Note: the PDK is modified. The flow below ran on IHP SG13G2 with a modified .lib file, in which the cells' delays, pin capacitances and power were randomly rescaled. The results are therefore not those of the original IHP SG13G2. The other PDK files (.lef, .gds, wire RC) are unchanged.

$ cat src/rtl/m_wb_queue.sv
// Write-back queue: buffers ALU (A) and long-latency (B) results and drains one per cycle to the RF write port.
// Tracks per-register pending writes so issue can stall on RAW/WAW hazards.
module m_wb_queue #(
  parameter int DEPTH = 4
) (
  input  logic        w_clk,
  input  logic        w_rst,
  input  logic        w_a_v,
  input  logic [4:0]  w_a_rd,
  input  logic [31:0] w_a_d,
  output logic        w_a_rdy,
  input  logic        w_b_v,
  input  logic [4:0]  w_b_rd,
  input  logic [31:0] w_b_d,
  output logic        w_b_rdy,
  input  logic        w_hold,
  output logic        w_we,
  output logic [4:0]  w_wa,
  output logic [31:0] w_wd,
  input  logic        w_iss_v,
  input  logic [4:0]  w_iss_rd,
  output logic        w_iss_rdy,
  input  logic [4:0]  w_ra1,
  input  logic [4:0]  w_ra2,
  output logic        w_busy1,
  output logic        w_busy2
);

  localparam int AW = $clog2(DEPTH);
  localparam logic [AW:0] C_FULL = (AW+1)'(DEPTH);

  typedef struct packed {
    logic [4:0]  rd;
    logic [31:0] d;
  } ent_t;

  ent_t          r_mem [DEPTH];
  logic [AW-1:0] r_head;
  logic [AW-1:0] r_tail;
  logic [AW:0]   r_count;
  logic [31:0]   r_busy;

  logic   w_full;
  logic   w_push_a;
  logic   w_push_b;
  logic   w_store;
  logic   w_pop;
  logic   w_iss_set;
  ent_t   w_in;
  logic [31:0] w_busy_nxt;

  // Full ignores a same-cycle pop so the ready path never depends on w_hold.
  assign w_full    = (r_count == C_FULL);
  assign w_a_rdy   = ~w_full;
  assign w_b_rdy   = ~w_full & ~w_a_v;
  assign w_push_a  = w_a_v & w_a_rdy;
  assign w_push_b  = w_b_v & w_b_rdy;
  assign w_store   = (w_push_a & (w_a_rd != 5'd0)) | (w_push_b & (w_b_rd != 5'd0));
  assign w_pop     = (r_count != '0) & ~w_hold;
  assign w_in      = w_push_a ? ent_t'({w_a_rd, w_a_d}) : ent_t'({w_b_rd, w_b_d});

  assign w_iss_rdy = (w_iss_rd == 5'd0) | ~r_busy[w_iss_rd];
  assign w_iss_set = w_iss_v & w_iss_rdy & (w_iss_rd != 5'd0);
  assign w_busy1   = r_busy[w_ra1] & (w_ra1 != 5'd0);
  assign w_busy2   = r_busy[w_ra2] & (w_ra2 != 5'd0);

  // Commit clears first so a reservation landing on the same edge survives.
  always_comb begin
    w_busy_nxt = r_busy;
    if (w_we) w_busy_nxt[w_wa] = 1'b0;
    if (w_iss_set) w_busy_nxt[w_iss_rd] = 1'b1;
    w_busy_nxt[0] = 1'b0;
  end

  always_ff @(posedge w_clk) begin
    if (w_rst) begin
      r_head  <= '0;
      r_tail  <= '0;
      r_count <= '0;
      r_busy  <= '0;
      w_we    <= 1'b0;
      w_wa    <= 5'd0;
      w_wd    <= 32'd0;
    end else begin
      r_busy <= w_busy_nxt;
      if (w_store) begin
        r_mem[r_tail] <= w_in;
        r_tail        <= r_tail + 1'b1;
      end
      if (w_pop) begin
        w_we   <= 1'b1;
        w_wa   <= r_mem[r_head].rd;
        w_wd   <= r_mem[r_head].d;
        r_head <= r_head + 1'b1;
      end else begin
        w_we   <= 1'b0;
      end
      case ({w_store, w_pop})
        2'b10:   r_count <= r_count + 1'b1;
        2'b01:   r_count <= r_count - 1'b1;
        default: r_count <= r_count;
      endcase
    end
  end

endmodule

$ cat config.mk
export PLATFORM = ihp-sg13g2
export DESIGN_NAME = m_wb_queue
export DESIGN_NICKNAME = d
export VERILOG_FILES = /design/src/rtl/m_wb_queue.sv
export SDC_FILE = /design/constraint.sdc
export NUM_CORES = 1
export LEC_CHECK = 0
export BUFFER_PORTS_ARGS = -buffer_cell sg13g2_buf_2
export CAP_MARGIN = 30
export CORE_MARGIN = 22
export CORE_UTILIZATION = 53
export DETAILED_ROUTE_END_ITERATION = 10
export LIB_FILES = /design/modified/sg13g2_stdcell_typ_1p20V_25C.lib
export PLACE_DENSITY_LB_ADDON = 0.3
export SLEW_MARGIN = 10
export SYNTH_ARGS = -nofsm -noshare
export SYNTH_HDL_FRONTEND = slang
export SYNTH_SLANG_ARGS = --single-unit
$ cat constraint.sdc
create_clock -name w_clk -period 1.5 [get_ports w_clk]
set_input_delay 0 -clock w_clk [delete_from_list [all_inputs] [get_ports w_clk]]
set_output_delay 0 -clock w_clk [all_outputs]
set_load 0.02 [all_outputs]
$ cat ihp-sg13g2_excerpts/config.mk
# Some lines of ihp-sg13g2/config.mk
# A value set with ?= is a default, which the design's own settings replace.
export DONT_USE_CELLS += \
sg13g2_lgcp_1 \
sg13g2_sighold \
sg13g2_slgcp_1 \
sg13g2_dfrbp_2
export IO_PLACER_V ?= Metal2
export IO_PLACER_H ?= Metal3
export MIN_ROUTING_LAYER    ?= Metal2
export MAX_ROUTING_LAYER    ?= Metal5
$ cat ihp-sg13g2_excerpts/tech.lef
# Some lines of ihp-sg13g2/lef/sg13g2_tech.lef
LAYER Metal1
  TYPE ROUTING ;
  DIRECTION HORIZONTAL ;
  PITCH 0.42 ;
  WIDTH 0.16 ;
END Metal1
LAYER Metal2
  TYPE ROUTING ;
  DIRECTION VERTICAL ;
  PITCH 0.48 ;
  WIDTH 0.20 ;
END Metal2
LAYER Metal3
  TYPE ROUTING ;
  DIRECTION HORIZONTAL ;
  PITCH 0.42 ;
  WIDTH 0.20 ;
END Metal3
LAYER Metal4
  TYPE ROUTING ;
  DIRECTION VERTICAL ;
  PITCH 0.48 ;
  WIDTH 0.20 ;
END Metal4
LAYER Metal5
  TYPE ROUTING ;
  DIRECTION HORIZONTAL ;
  PITCH 0.42 ;
  WIDTH 0.20 ;
END Metal5
# Some lines of ihp-sg13g2/lef/sg13g2_stdcell.lef
SITE CoreSite
  CLASS CORE ;
  SIZE 0.48 BY 3.78 ;
END CoreSite
$ cat ihp-sg13g2_excerpts/setRC.tcl
# Some lines of ihp-sg13g2/setRC.tcl
# kohm/um and pF/um, for estimates until the routed wires are extracted.
set_layer_rc -layer Metal2 -resistance 2.53519E-03 -capacitance 1.69121E-04
set_layer_rc -layer Metal3 -resistance 1.54329E-03 -capacitance 1.82832E-04
set_layer_rc -layer Metal4 -resistance 6.31424E-04 -capacitance 1.66454E-04
set_layer_rc -layer Metal5 -resistance 6.84051E-04 -capacitance 8.57431E-05
set_wire_rc -signal -resistance 2.07259E-03 -capacitance 1.73072E-04
set_wire_rc -clock -resistance 2.48603E-03 -capacitance 1.44812E-04
$ cat ihp-sg13g2_excerpts/modified/cells.lib
/* modified .lib: these are not the original PDK's values */
/* An excerpt, not the whole library; the values are the modified ones that the flow read. Cells:
   for some kinds of gate, the type with the most instances after synthesis. It also covers part of
   the worst setup path after synthesis. Delay tables are given for some arcs of that path, cut to
   the rows and columns near its slews and loads. Of an arc's conditions, only those that set its
   delay on the path are kept. Further tables are examples, with their first few index points only.
   Everything else is left out. */
/* /design/modified/sg13g2_stdcell_typ_1p20V_25C.lib (modified) */
library (sg13g2_stdcell_typ_1p20V_25C) {
  delay_model : table_lookup;
  capacitive_load_unit (1,pf);
  leakage_power_unit : "1pW";
  time_unit : "1ns";
  voltage_unit : "1V";
  nom_voltage : 1.2;
  power_lut_template (POWER_7x7ds1) {
    variable_1 : input_transition_time;
    variable_2 : total_output_net_capacitance;
  }
  lu_table_template (TIMING_DELAY_7x7ds1) {
    variable_1 : input_net_transition;
    variable_2 : total_output_net_capacitance;
  }
  power_lut_template (passive_POWER_7x1ds1) {
    variable_1 : input_transition_time;
  }
  cell (sg13g2_a21oi_1) {
    area : 9.072;
    cell_leakage_power : 159.123;
    pin (Y) {
      direction : "output";
      function : "!((A1*A2)+B1)";
    }
    pin (A1) {
      direction : "input";
      capacitance : 0.00325503;
    }
    pin (A2) {
      direction : "input";
      capacitance : 0.00329345;
    }
    pin (B1) {
      direction : "input";
      capacitance : 0.00310855;
    }
  }
  cell (sg13g2_a221oi_1) {
    area : 14.5152;
    pin (Y) {
      direction : "output";
      function : "!((A1*A2)+(B1*B2)+C1)";
      timing () {
        related_pin : "A2";
        timing_sense : negative_unate;
        timing_type : combinational;
        when : "(A1 * B1 * !B2 * !C1)";
        cell_rise (TIMING_DELAY_7x7ds1) {
          index_1 ("0.0186, 0.0966");
          index_2 ("0.001, 0.0234, 0.039");
          values ( \
            "0.0948968, 0.254623, 0.364407", \
            "0.11911, 0.279842, 0.389792" \
          );
        }
      }
    }
    pin (A1) {
      direction : "input";
      capacitance : 0.00320387;
    }
    pin (A2) {
      direction : "input";
      capacitance : 0.00324267;
    }
    pin (B1) {
      direction : "input";
      capacitance : 0.00315849;
    }
    pin (B2) {
      direction : "input";
      capacitance : 0.00326224;
    }
    pin (C1) {
      direction : "input";
      capacitance : 0.00308437;
    }
  }
  cell (sg13g2_and2_1) {
    area : 9.072;
    cell_leakage_power : 276.596;
    pin (X) {
      direction : "output";
      function : "(A*B)";
    }
    pin (A) {
      direction : "input";
      capacitance : 0.0021866;
    }
    pin (B) {
      direction : "input";
      capacitance : 0.00218106;
    }
  }
  cell (sg13g2_and3_1) {
    area : 12.7008;
    pin (X) {
      direction : "output";
      function : "(A*B*C)";
      timing () {
        related_pin : "C";
        timing_sense : positive_unate;
        timing_type : combinational;
        cell_rise (TIMING_DELAY_7x7ds1) {
          index_1 ("0.0966, 0.174");
          index_2 ("0.001, 0.0234");
          values ( \
            "0.10824, 0.170569", \
            "0.125279, 0.188803" \
          );
        }
      }
    }
    pin (A) {
      direction : "input";
      capacitance : 0.00218072;
    }
    pin (B) {
      direction : "input";
      capacitance : 0.00216239;
    }
    pin (C) {
      direction : "input";
      capacitance : 0.00216933;
    }
  }
  cell (sg13g2_buf_1) {
    area : 7.2576;
    cell_leakage_power : 152.237;
    pin (X) {
      direction : "output";
      function : "A";
    }
    pin (A) {
      direction : "input";
      capacitance : 0.00235393;
    }
  }
  cell (sg13g2_buf_4) {
    area : 14.5152;
    pin (X) {
      direction : "output";
      function : "A";
      timing () {
        related_pin : "A";
        timing_sense : positive_unate;
        timing_type : combinational;
        cell_fall (TIMING_DELAY_7x7ds1) {
          index_1 ("0.0186, 0.0966");
          index_2 ("0.001, 0.0936");
          values ( \
            "0.0743091, 0.150709", \
            "0.118816, 0.196415" \
          );
        }
      }
    }
    pin (A) {
      direction : "input";
      capacitance : 0.00385024;
    }
  }
  cell (sg13g2_dfrbpq_1) {
    area : 48.9888;
    cell_leakage_power : 530.937;
    pin (Q) {
      direction : "output";
      function : "IQ";
      timing () {
        related_pin : "CLK";
        timing_sense : non_unate;
        timing_type : rising_edge;
        cell_rise (TIMING_DELAY_7x7ds1) {
          index_1 ("0.0186, 0.0966");
          index_2 ("0.001, 0.0234");
          values ( \
            "0.19539, 0.276945", \
            "0.242354, 0.324627" \
          );
        }
      }
    }
    pin (CLK) {
      direction : "input";
      capacitance : 0.00321283;
      internal_power () {
        rise_power (passive_POWER_7x1ds1) {
          index_1 ("0.0186, 0.0966, 0.174");
          values ( \
            "0.0132562, 0.0127926, 0.0128243" \
          );
        }
      }
    }
    pin (D) {
      direction : "input";
      capacitance : 0.00164676;
    }
    pin (RESET_B) {
      direction : "input";
      capacitance : 0.00590053;
    }
    ff (IQ,IQN) {
      clear : "RESET_B'";
      clocked_on : "CLK";
      next_state : "D";
    }
  }
  cell (sg13g2_inv_1) {
    area : 5.4432;
    cell_leakage_power : 61.7431;
    pin (Y) {
      direction : "output";
      function : "!(A)";
      timing () {
        related_pin : "A";
        timing_sense : negative_unate;
        timing_type : combinational;
        cell_rise (TIMING_DELAY_7x7ds1) {
          index_1 ("0.0186, 0.0966");
          index_2 ("0.001, 0.0234, 0.039");
          values ( \
            "0.0176856, 0.0730113, 0.110198", \
            "0.0342567, 0.109546, 0.148214" \
          );
        }
      }
    }
    pin (A) {
      direction : "input";
      capacitance : 0.00235131;
    }
  }
  cell (sg13g2_mux2_1) {
    area : 18.144;
    cell_leakage_power : 357.192;
    pin (X) {
      direction : "output";
      function : "(!S*A0)+(S*A1)";
      timing () {
        related_pin : "S";
        timing_sense : negative_unate;
        timing_type : combinational;
        when : "(A0 * !A1)";
        cell_rise (TIMING_DELAY_7x7ds1) {
          index_1 ("0.0186, 0.0966, 0.174");
          index_2 ("0.001, 0.0234");
          values ( \
            "0.131741, 0.210677", \
            "0.169704, 0.248758", \
            "0.193313, 0.272338" \
          );
        }
      }
      internal_power () {
        related_pin : "S";
        rise_power (POWER_7x7ds1) {
          index_1 ("0.0186, 0.0966");
          index_2 ("0.001, 0.0234, 0.039");
          values ( \
            "0.0121629, 0.0126729, 0.0127097", \
            "0.0120405, 0.0125246, 0.0126029" \
          );
        }
      }
    }
    pin (A0) {
      direction : "input";
      capacitance : 0.00261372;
    }
    pin (A1) {
      direction : "input";
      capacitance : 0.00271153;
    }
    pin (S) {
      direction : "input";
      capacitance : 0.00474729;
    }
  }
  cell (sg13g2_nand2_1) {
    area : 7.2576;
    cell_leakage_power : 78.8082;
    pin (Y) {
      direction : "output";
      function : "!(A*B)";
      internal_power () {
        related_pin : "B";
        rise_power (POWER_7x7ds1) {
          index_1 ("0.0186, 0.0966");
          index_2 ("0.001, 0.0234");
          values ( \
            "0.00274295, 0.00295042", \
            "0.00252844, 0.002759" \
          );
        }
      }
    }
    pin (A) {
      direction : "input";
      capacitance : 0.00282821;
    }
    pin (B) {
      direction : "input";
      capacitance : 0.00291856;
    }
  }
  cell (sg13g2_nand3b_1) {
    area : 12.7008;
    pin (Y) {
      direction : "output";
      function : "!(!A_N*B*C)";
      timing () {
        related_pin : "C";
        timing_sense : negative_unate;
        timing_type : combinational;
        cell_fall (TIMING_DELAY_7x7ds1) {
          index_1 ("0.0186, 0.0966");
          index_2 ("0.001, 0.0234");
          values ( \
            "0.0710769, 0.231647", \
            "0.100562, 0.267802" \
          );
        }
      }
    }
    pin (A_N) {
      direction : "input";
      capacitance : 0.00217811;
    }
    pin (B) {
      direction : "input";
      capacitance : 0.00291363;
    }
    pin (C) {
      direction : "input";
      capacitance : 0.00293004;
    }
  }
  cell (sg13g2_nor2_2) {
    area : 10.8864;
    pin (Y) {
      direction : "output";
      function : "!(A+B)";
      timing () {
        related_pin : "A";
        timing_sense : negative_unate;
        timing_type : combinational;
        cell_fall (TIMING_DELAY_7x7ds1) {
          index_1 ("0.0186, 0.0966, 0.174");
          index_2 ("0.001, 0.0234, 0.039");
          values ( \
            "0.027428, 0.0589476, 0.0793333", \
            "0.0567123, 0.106681, 0.13188", \
            "0.0731831, 0.138954, 0.170616" \
          );
        }
      }
    }
    pin (A) {
      direction : "input";
      capacitance : 0.00649972;
    }
    pin (B) {
      direction : "input";
      capacitance : 0.00627684;
    }
  }
  cell (sg13g2_nor2b_1) {
    area : 9.072;
    cell_leakage_power : 257.911;
    pin (Y) {
      direction : "output";
      function : "!(A+!B_N)";
    }
    pin (A) {
      direction : "input";
      capacitance : 0.0032743;
    }
    pin (B_N) {
      direction : "input";
      capacitance : 0.00253784;
    }
  }
  cell (sg13g2_o21ai_1) {
    area : 9.072;
    cell_leakage_power : 143.103;
    pin (Y) {
      direction : "output";
      function : "!((A1+A2)*B1)";
      timing () {
        related_pin : "A1";
        timing_sense : negative_unate;
        timing_type : combinational;
        cell_rise (TIMING_DELAY_7x7ds1) {
          index_1 ("0.0186, 0.0966, 0.174");
          index_2 ("0.001, 0.0234, 0.039");
          values ( \
            "0.0668415, 0.223627, 0.330984", \
            "0.0953483, 0.256032, 0.363672", \
            "0.113884, 0.283765, 0.391799" \
          );
        }
      }
    }
    pin (A1) {
      direction : "input";
      capacitance : 0.00276467;
    }
    pin (A2) {
      direction : "input";
      capacitance : 0.00273929;
    }
    pin (B1) {
      direction : "input";
      capacitance : 0.0026319;
    }
  }
  cell (sg13g2_or2_1) {
    area : 9.072;
    cell_leakage_power : 144.768;
    pin (X) {
      direction : "output";
      function : "(A+B)";
      timing () {
        related_pin : "A";
        timing_sense : positive_unate;
        timing_type : combinational;
        cell_rise (TIMING_DELAY_7x7ds1) {
          index_1 ("0.0186, 0.0966");
          index_2 ("0.001, 0.0234, 0.039");
          values ( \
            "0.074404, 0.16149, 0.218822", \
            "0.12346, 0.211237, 0.268638" \
          );
        }
      }
    }
    pin (A) {
      direction : "input";
      capacitance : 0.00232062;
    }
    pin (B) {
      direction : "input";
      capacitance : 0.00215929;
    }
  }
  cell (sg13g2_tiehi) {
    area : 7.2576;
    cell_leakage_power : 117.874;
    pin (L_HI) {
      direction : "output";
      function : "1";
    }
  }
  cell (sg13g2_xnor2_1) {
    area : 14.5152;
    cell_leakage_power : 329.156;
    pin (Y) {
      direction : "output";
      function : "!(A^B)";
      timing () {
        related_pin : "A";
        timing_sense : non_unate;
        timing_type : combinational;
        cell_rise (TIMING_DELAY_7x7ds1) {
          index_1 ("0.0186, 0.0966, 0.174");
          index_2 ("0.001, 0.0234");
          values ( \
            "0.0669072, 0.22929", \
            "0.100783, 0.268857", \
            "0.121828, 0.303031" \
          );
        }
      }
    }
    pin (A) {
      direction : "input";
      capacitance : 0.00517205;
    }
    pin (B) {
      direction : "input";
      capacitance : 0.00468125;
    }
  }
}
# results with the modified .lib
# Word level (Yosys, flattened, before mapping)
# Memories as Yosys holds them, arrays and structs flattened. A register that Yosys moved wholly into a read port is not among the register bits.
# Cells that the tools add are included.
# totals
regBits	40
elab_cells	67
memories	1
output_inout_bits	43
mem_bits_rw	148
inputBits	95
# mem_list
name	words	word_bits	read_ports	rd_clocked_by_memory_dff	wr	line	text
r_mem	4	37	1	1	1	37	ent_t r_mem [DEPTH];
# classes
order_cmp	6
n_mux	18
n_reduce_logical	10
bitwise	19
eq_ne	3
addsub	4
# op_table
op	count
2-to-1 mux 32 bit	2
2-to-1 mux 37 bit	1
AND 32 bit	1
NOT 32 bit	1
bitwise OR 32 bit	1
nonzero test 5 bit	5
< comparator 5 x 6 -> 1 bit, second input constant	4
binary-select mux 1 bit (select 5 bit)	3
AND 1 bit	10
demux 1 bit (select 5 bit)	2
>= comparator 5 x 1 -> 1 bit, second input constant	2
2-to-1 mux 1 bit	9
case mux 3 bit (2 select lines)	1
logical NOT 5 bit	1
adder 2 x 1 -> 2 bit, second input constant	2
NOT 1 bit	4
adder 3 x 1 -> 3 bit, second input constant	1
== test 3 bit, second input constant	1
nonzero test 3 bit	1
subtractor 3 x 1 -> 3 bit, second input constant	1
== test 2 x 1 -> 1 bit, second input constant	1
== test 2 bit, second input constant	1
logical AND 1 bit	2
bitwise OR 1 bit	2
nonzero test 2 bit	1

# Logic depth before layout (Yosys ltp)
# logic_depth
word_depth	9
depth_mapped	9

# Least setup slack after synthesis
# No wires, ideal clock.
# synth_timing
path_type	reg-to-reg
start	register r_count[0]
end	memory r_mem[1][10] (netlist name)
t_arrival_ps	1302
setup_ps	149
synth_period_minus_slack_ps	1451
stages_incl_launch_ff	10
slack_ps	49
n_path_buf	4
required_time_ps	1351
cell_sequence	dfrbpq_1 buf_8 nor2_2 a221oi_1 and3_1 buf_8 nand3b_1 buf_4 buf_16 mux2_1
# synth_via
elab_chain_len	9
# synth_lines
item	line	text
start: declaration	40	logic [AW:0] r_count;
start signal: assignment	99	2'b10: r_count <= r_count + 1'b1;
start signal: assignment	100	2'b01: r_count <= r_count - 1'b1;
start signal: assignment	101	default: r_count <= r_count;
== test 3 bit (*)	53	assign w_full = (r_count == C_FULL);
NOT 1 bit (*)	54, 55	
AND 1 bit	55	assign w_b_rdy = ~w_full & ~w_a_v;
AND 1 bit	57	assign w_push_b = w_b_v & w_b_rdy;
AND 1 bit	58	assign w_store = (w_push_a & (w_a_rd != 5'd0)) | (w_push_b & (w_b_rd != 5'd0));
bitwise OR 1 bit	58	
2-to-1 mux 1 bit	86	if (w_store) begin
2-to-1 mux 1 bit	76	if (w_rst) begin
2-to-1 mux 1 bit (implied by the code)	87	r_mem[r_tail] <= w_in;
end: declaration	37	
# Mark *: on every way between the ends. The rest lies on a longest branch, timed or not.

# Worst setup path after layout
# layout_timing
start	register r_count[2]
end	memory r_mem[0][9] (netlist name)
# The elaborated chain is that of the path after synthesis.

# Cells and area after synthesis, for the excerpt's cell types
# synth_cell_usage
lib_cell	count	area_um2
dfrbpq_1	224	10973.5
mux2_1	205	3719.5
nand2_1	93	675.0
o21ai_1	63	571.5
a21oi_1	45	408.2
nor2b_1	37	335.7
buf_1	36	261.3
inv_1	10	54.4
a221oi_1	8	116.1
buf_4	7	101.6
and2_1	6	54.4
and3_1	5	63.5
xnor2_1	4	58.1
nand3b_1	4	50.8
or2_1	4	36.3
nor2_2	2	21.8
tiehi	1	7.3
types not in the excerpt (15)	153	3372.7
all cells	907	20881.7

# Cell delays on the worst setup path before layout
# No wires, ideal clock.
# synth_launch
path_type	reg-to-reg
launch_clk_at_ns	0.0000
# synth_path_arcs
lib_cell	arc	edges	input_slew_ns	load_pF	arc_delay_ns
dfrbpq_1	CLK -> Q	rise -> rise	0.0000	0.0091	0.2135
buf_8	A -> X	rise -> rise	0.0601	0.0241	0.1013
nor2_2	A -> Y	rise -> fall	0.0326	0.0092	0.0455
a221oi_1	A2 -> Y	fall -> rise	0.0471	0.0105	0.1717
and3_1	C -> X	rise -> rise	0.1592	0.0091	0.1448
buf_8	A -> X	rise -> rise	0.0464	0.0122	0.0878
nand3b_1	C -> Y	rise -> fall	0.0251	0.0037	0.0928
buf_4	A -> X	fall -> fall	0.0744	0.0852	0.1764
buf_16	A -> X	fall -> fall	0.0931	0.0470	0.1271
mux2_1	S -> X	fall -> rise	0.0323	0.0016	0.1406
# synth_capture
t_arrival_ns	1.3015
required_time_ns	1.3507
slack_ns	0.0492

# results with the modified .lib
==> metrics.yaml <==
run_status:
  status: "completed"
timing:
  clock_skew_ps: 5.67
  whs_ps: 30.0
  min_period_ps: 1460
  drv_fanout: 0
  fmax_mhz: 686
  setup_viol: 0
  rsz0062_at_grt: "yes"
  relSlewSlack: 0.827
  tightest_slew_ps: 434
  drv_slew: 0
  hold_violations: 0
  fin_ws_ps: 41.9
  final.period_utilization: 0.972
pwr:
  p_leak_nw: 1830
  ir_drop_uv: 10200
  power.density_nw_per_um2: 941
die:
  io_pins: 138
  dieArea_sq_um: 58800
  core_area_sq_um: 39000
  die_h_um: 242
  row_count: 52
  nWellTaps: 0
  start_util: 0.536
  die_w_um: 242
cts:
  path_clk_slew_ps: 30
  cts_tree: "done"
  clock_sinks: 224
  cts_inserted_buffers: 33
  cts_buffer_depth: 3
  htree_levels: 2
  clk_latency_ps: 380
  cts-root-buf: "buf_8"
worst_setup_path:
  worstSetupPathType: "flop to flop"
  worst-path-max-fanout: 7
  r2r_cells: 7
  max_stage_delay_ps: 220
  critical_path.top_delay_family: "buffers and inverters"
  required_ps: 1720
  cp-start-kind: "flop"
  cp.arrival_ps: 1680
  crit_chain: "buf_2 > a221oi_1 > and3_2 > nand3b_1 > buf_8 > buf_8 > mux2_1"
  cp_common_cell: "buf_8"
  path_buf_inv: 3
  crit_slowest_cell: "dfrbpq_1"
  r2r_slack_ps: 40
  endpoint_kind: "flop"
  worst_r2r_endpoint: "r_mem[0][9]"
  reg2reg_from: "r_count[2]"
synthesis:
  yosysSeqAreaShare: 0.526
  synthFlopType: "dfrbpq_1"
  syn_inst: 907
  synth_comb_area_leader: "multiplexers"
  synth_area_sq_um: 20900
  yosys_warnings: 1
  synth.top_cell.area_share: 0.526
  synth_xor_area_frac: 0.00417
  synth_compound_area_frac: 0.0556
  ys_top_cells_by_area: "dfrbpq_1, mux2_1, mux4_1"
  synth_most_common_cell: "dfrbpq_1"
  synth_simple_gate_area_frac: 0.0866
  yosysTopAreaCell: "dfrbpq_1"
  ys_types: 32
  synth_common_cells: "dfrbpq_1, mux2_1, nand2_1"
  synth.area.mux_share: 0.273
  syn_avg_cell_area_sq_um: 23.0
  ys_seq_elements: 224
route:
  dr.pass1.iters: 5
  vias: 7833
  wirelength_metal2_um: 20900
  drtIter0Drc: 295
  dr_wl_metal3_um: 17600
  drtAntennaViolNets: 0
  wl_metal4_um: 915
  via_per_inst: 5.80
  drc: 0
  wl_per_cell_um: 29.2
  drt-total-wl_um: 39400
global_route:
  grt_pass1_vias: 8449
  overflow: 0
  grt_pass1_wl_um: 60300
  antenna_found_initial: 0
  grtUsageTotal: 0.0878
  grt_max_degree: 9
worst_hold_path:
  worstHoldStart: "w_a_d[8]"
  hold_path_class: "primary input to flop"
  min_path_cells: 3
  hold_end: "r_mem[0][8]"
final_layout:
  antenna_cells: 0
  syn_to_final_growth_pct: 22.2
  drive_gt1_frac: 0.173
  nNetsFinal: 1447
  utilization: 0.655
place:
  gpl.final_weighted_congestion: 0.561
  port-buffer-count: 137
  pre_cts_ws_ps: -91.5
  dp_hpwl_um: 30500
run:
  max-cap-violations: 0
[power breakdown]
part	internal [mW]	total, mW	switching (mW)
logic	3.16	4.79	1.62
clock network	3.70	5.47	1.77
registers	13.0	13.7	0.703
total	19.9	24.0	4.09
[how the worst max path moves through the flow]
stage / cells after the start / end / from
after CTS: 9 / r_mem[2][26] / r_count[0]
after global routing: 7 / r_mem[0][25] / r_count[2]
final: 7 / r_mem[0][9] / r_count[2]
after floorplan: 9 / r_mem[1][10] / r_count[0]
after global placement: 8 / r_mem[2][30] / r_count[0]
after detailed placement: 8 / r_mem[2][26] / r_count[0]
[sequential cells by signal, indices dropped and copies added, names as in the netlist]
register and cells:
w_wd 32, r_busy 31, w_we 1, r_count 3, r_tail 2, r_mem 148, r_head 2, w_wa 5
[repair_timing]
item | in CTS | in global routing
pin swaps | 3 | 4
resized for setup | 13 | 26
hold buffers | 2 | 1
endpoints found under the hold margin | 5 | 1
gates cloned | 0 | 0
setup endpoints to repair | 87 | 154
setup buffers | 4 | 6
[final cells by class]
cell class	count	area, sq um
Fill cell	1814	13400
Sequential cell	224	11000
Multi-Input combinational cell	600	8770
Timing Repair Buffer	258	2690
Tie cell	224	1630
Clock buffer	33	1390
Inverter	11	61.7
[routing by layer]
| layer | vias up | track usage | share of wire |
|---|---|---|---|
| Metal4 | 0 | 0.000598 | 0.023 |
| Metal5 | - | 0 | 0 |
| Metal3 | 163 | 0.141 | 0.45 |
| Metal1 | 4174 | - | - |
| Metal2 | 3496 | 0.218 | 0.53 |
[layout by cell type, fill, tap and decap left out, types with 3 or more instances in the layout]
master         instances
a21oi_1               45
a221oi_1               8
a22oi_1                6
and2_1                 6
and3_1                 4
buf_1                 65
buf_16                31
buf_2                153
buf_4                 17
buf_8                 22
dfrbpq_1             221
dfrbpq_2               3
dlygate4sd3_1          3
inv_1                 10
mux2_1               205
mux4_1                52
nand2_1               92
nand2b_1              14
nand3_1               25
nand3b_1               4
nor2_1                16
nor2b_1               37
o21ai_1               63
or2_1                  4
tiehi                224
xnor2_1                4
[stage by stage]
step / total power [mW] / instances / setup TNS, ps / cell area [sq um]
floorplan: 17.4 / 1130 / 0 / 22500
global placement: 18.4 / 1305 / -118 / 23700
detailed placement: 18.5 / 1305 / -2270 / 23700
CTS: 24.0 / 1344 / 0 / 25300
global route: 24.7 / 1350 / -666 / 25500
finish: 24.0 / 1350 / 0 / 25500
[kinds of logic (layout without fill, tap and decap cells)]
group	after synthesis	count (layout)
mux	257	257
compound gates	122	122
xor+xnor	6	6
flops	224	224
simple gates	215	215
other cells	1	224
buf+inv	82	302
[worst min-delay path, stage by stage]
cell	delay, ps
buf_2	70
mux2_1	140
mux2_1	120
Power figures use the tool's default switching activity.
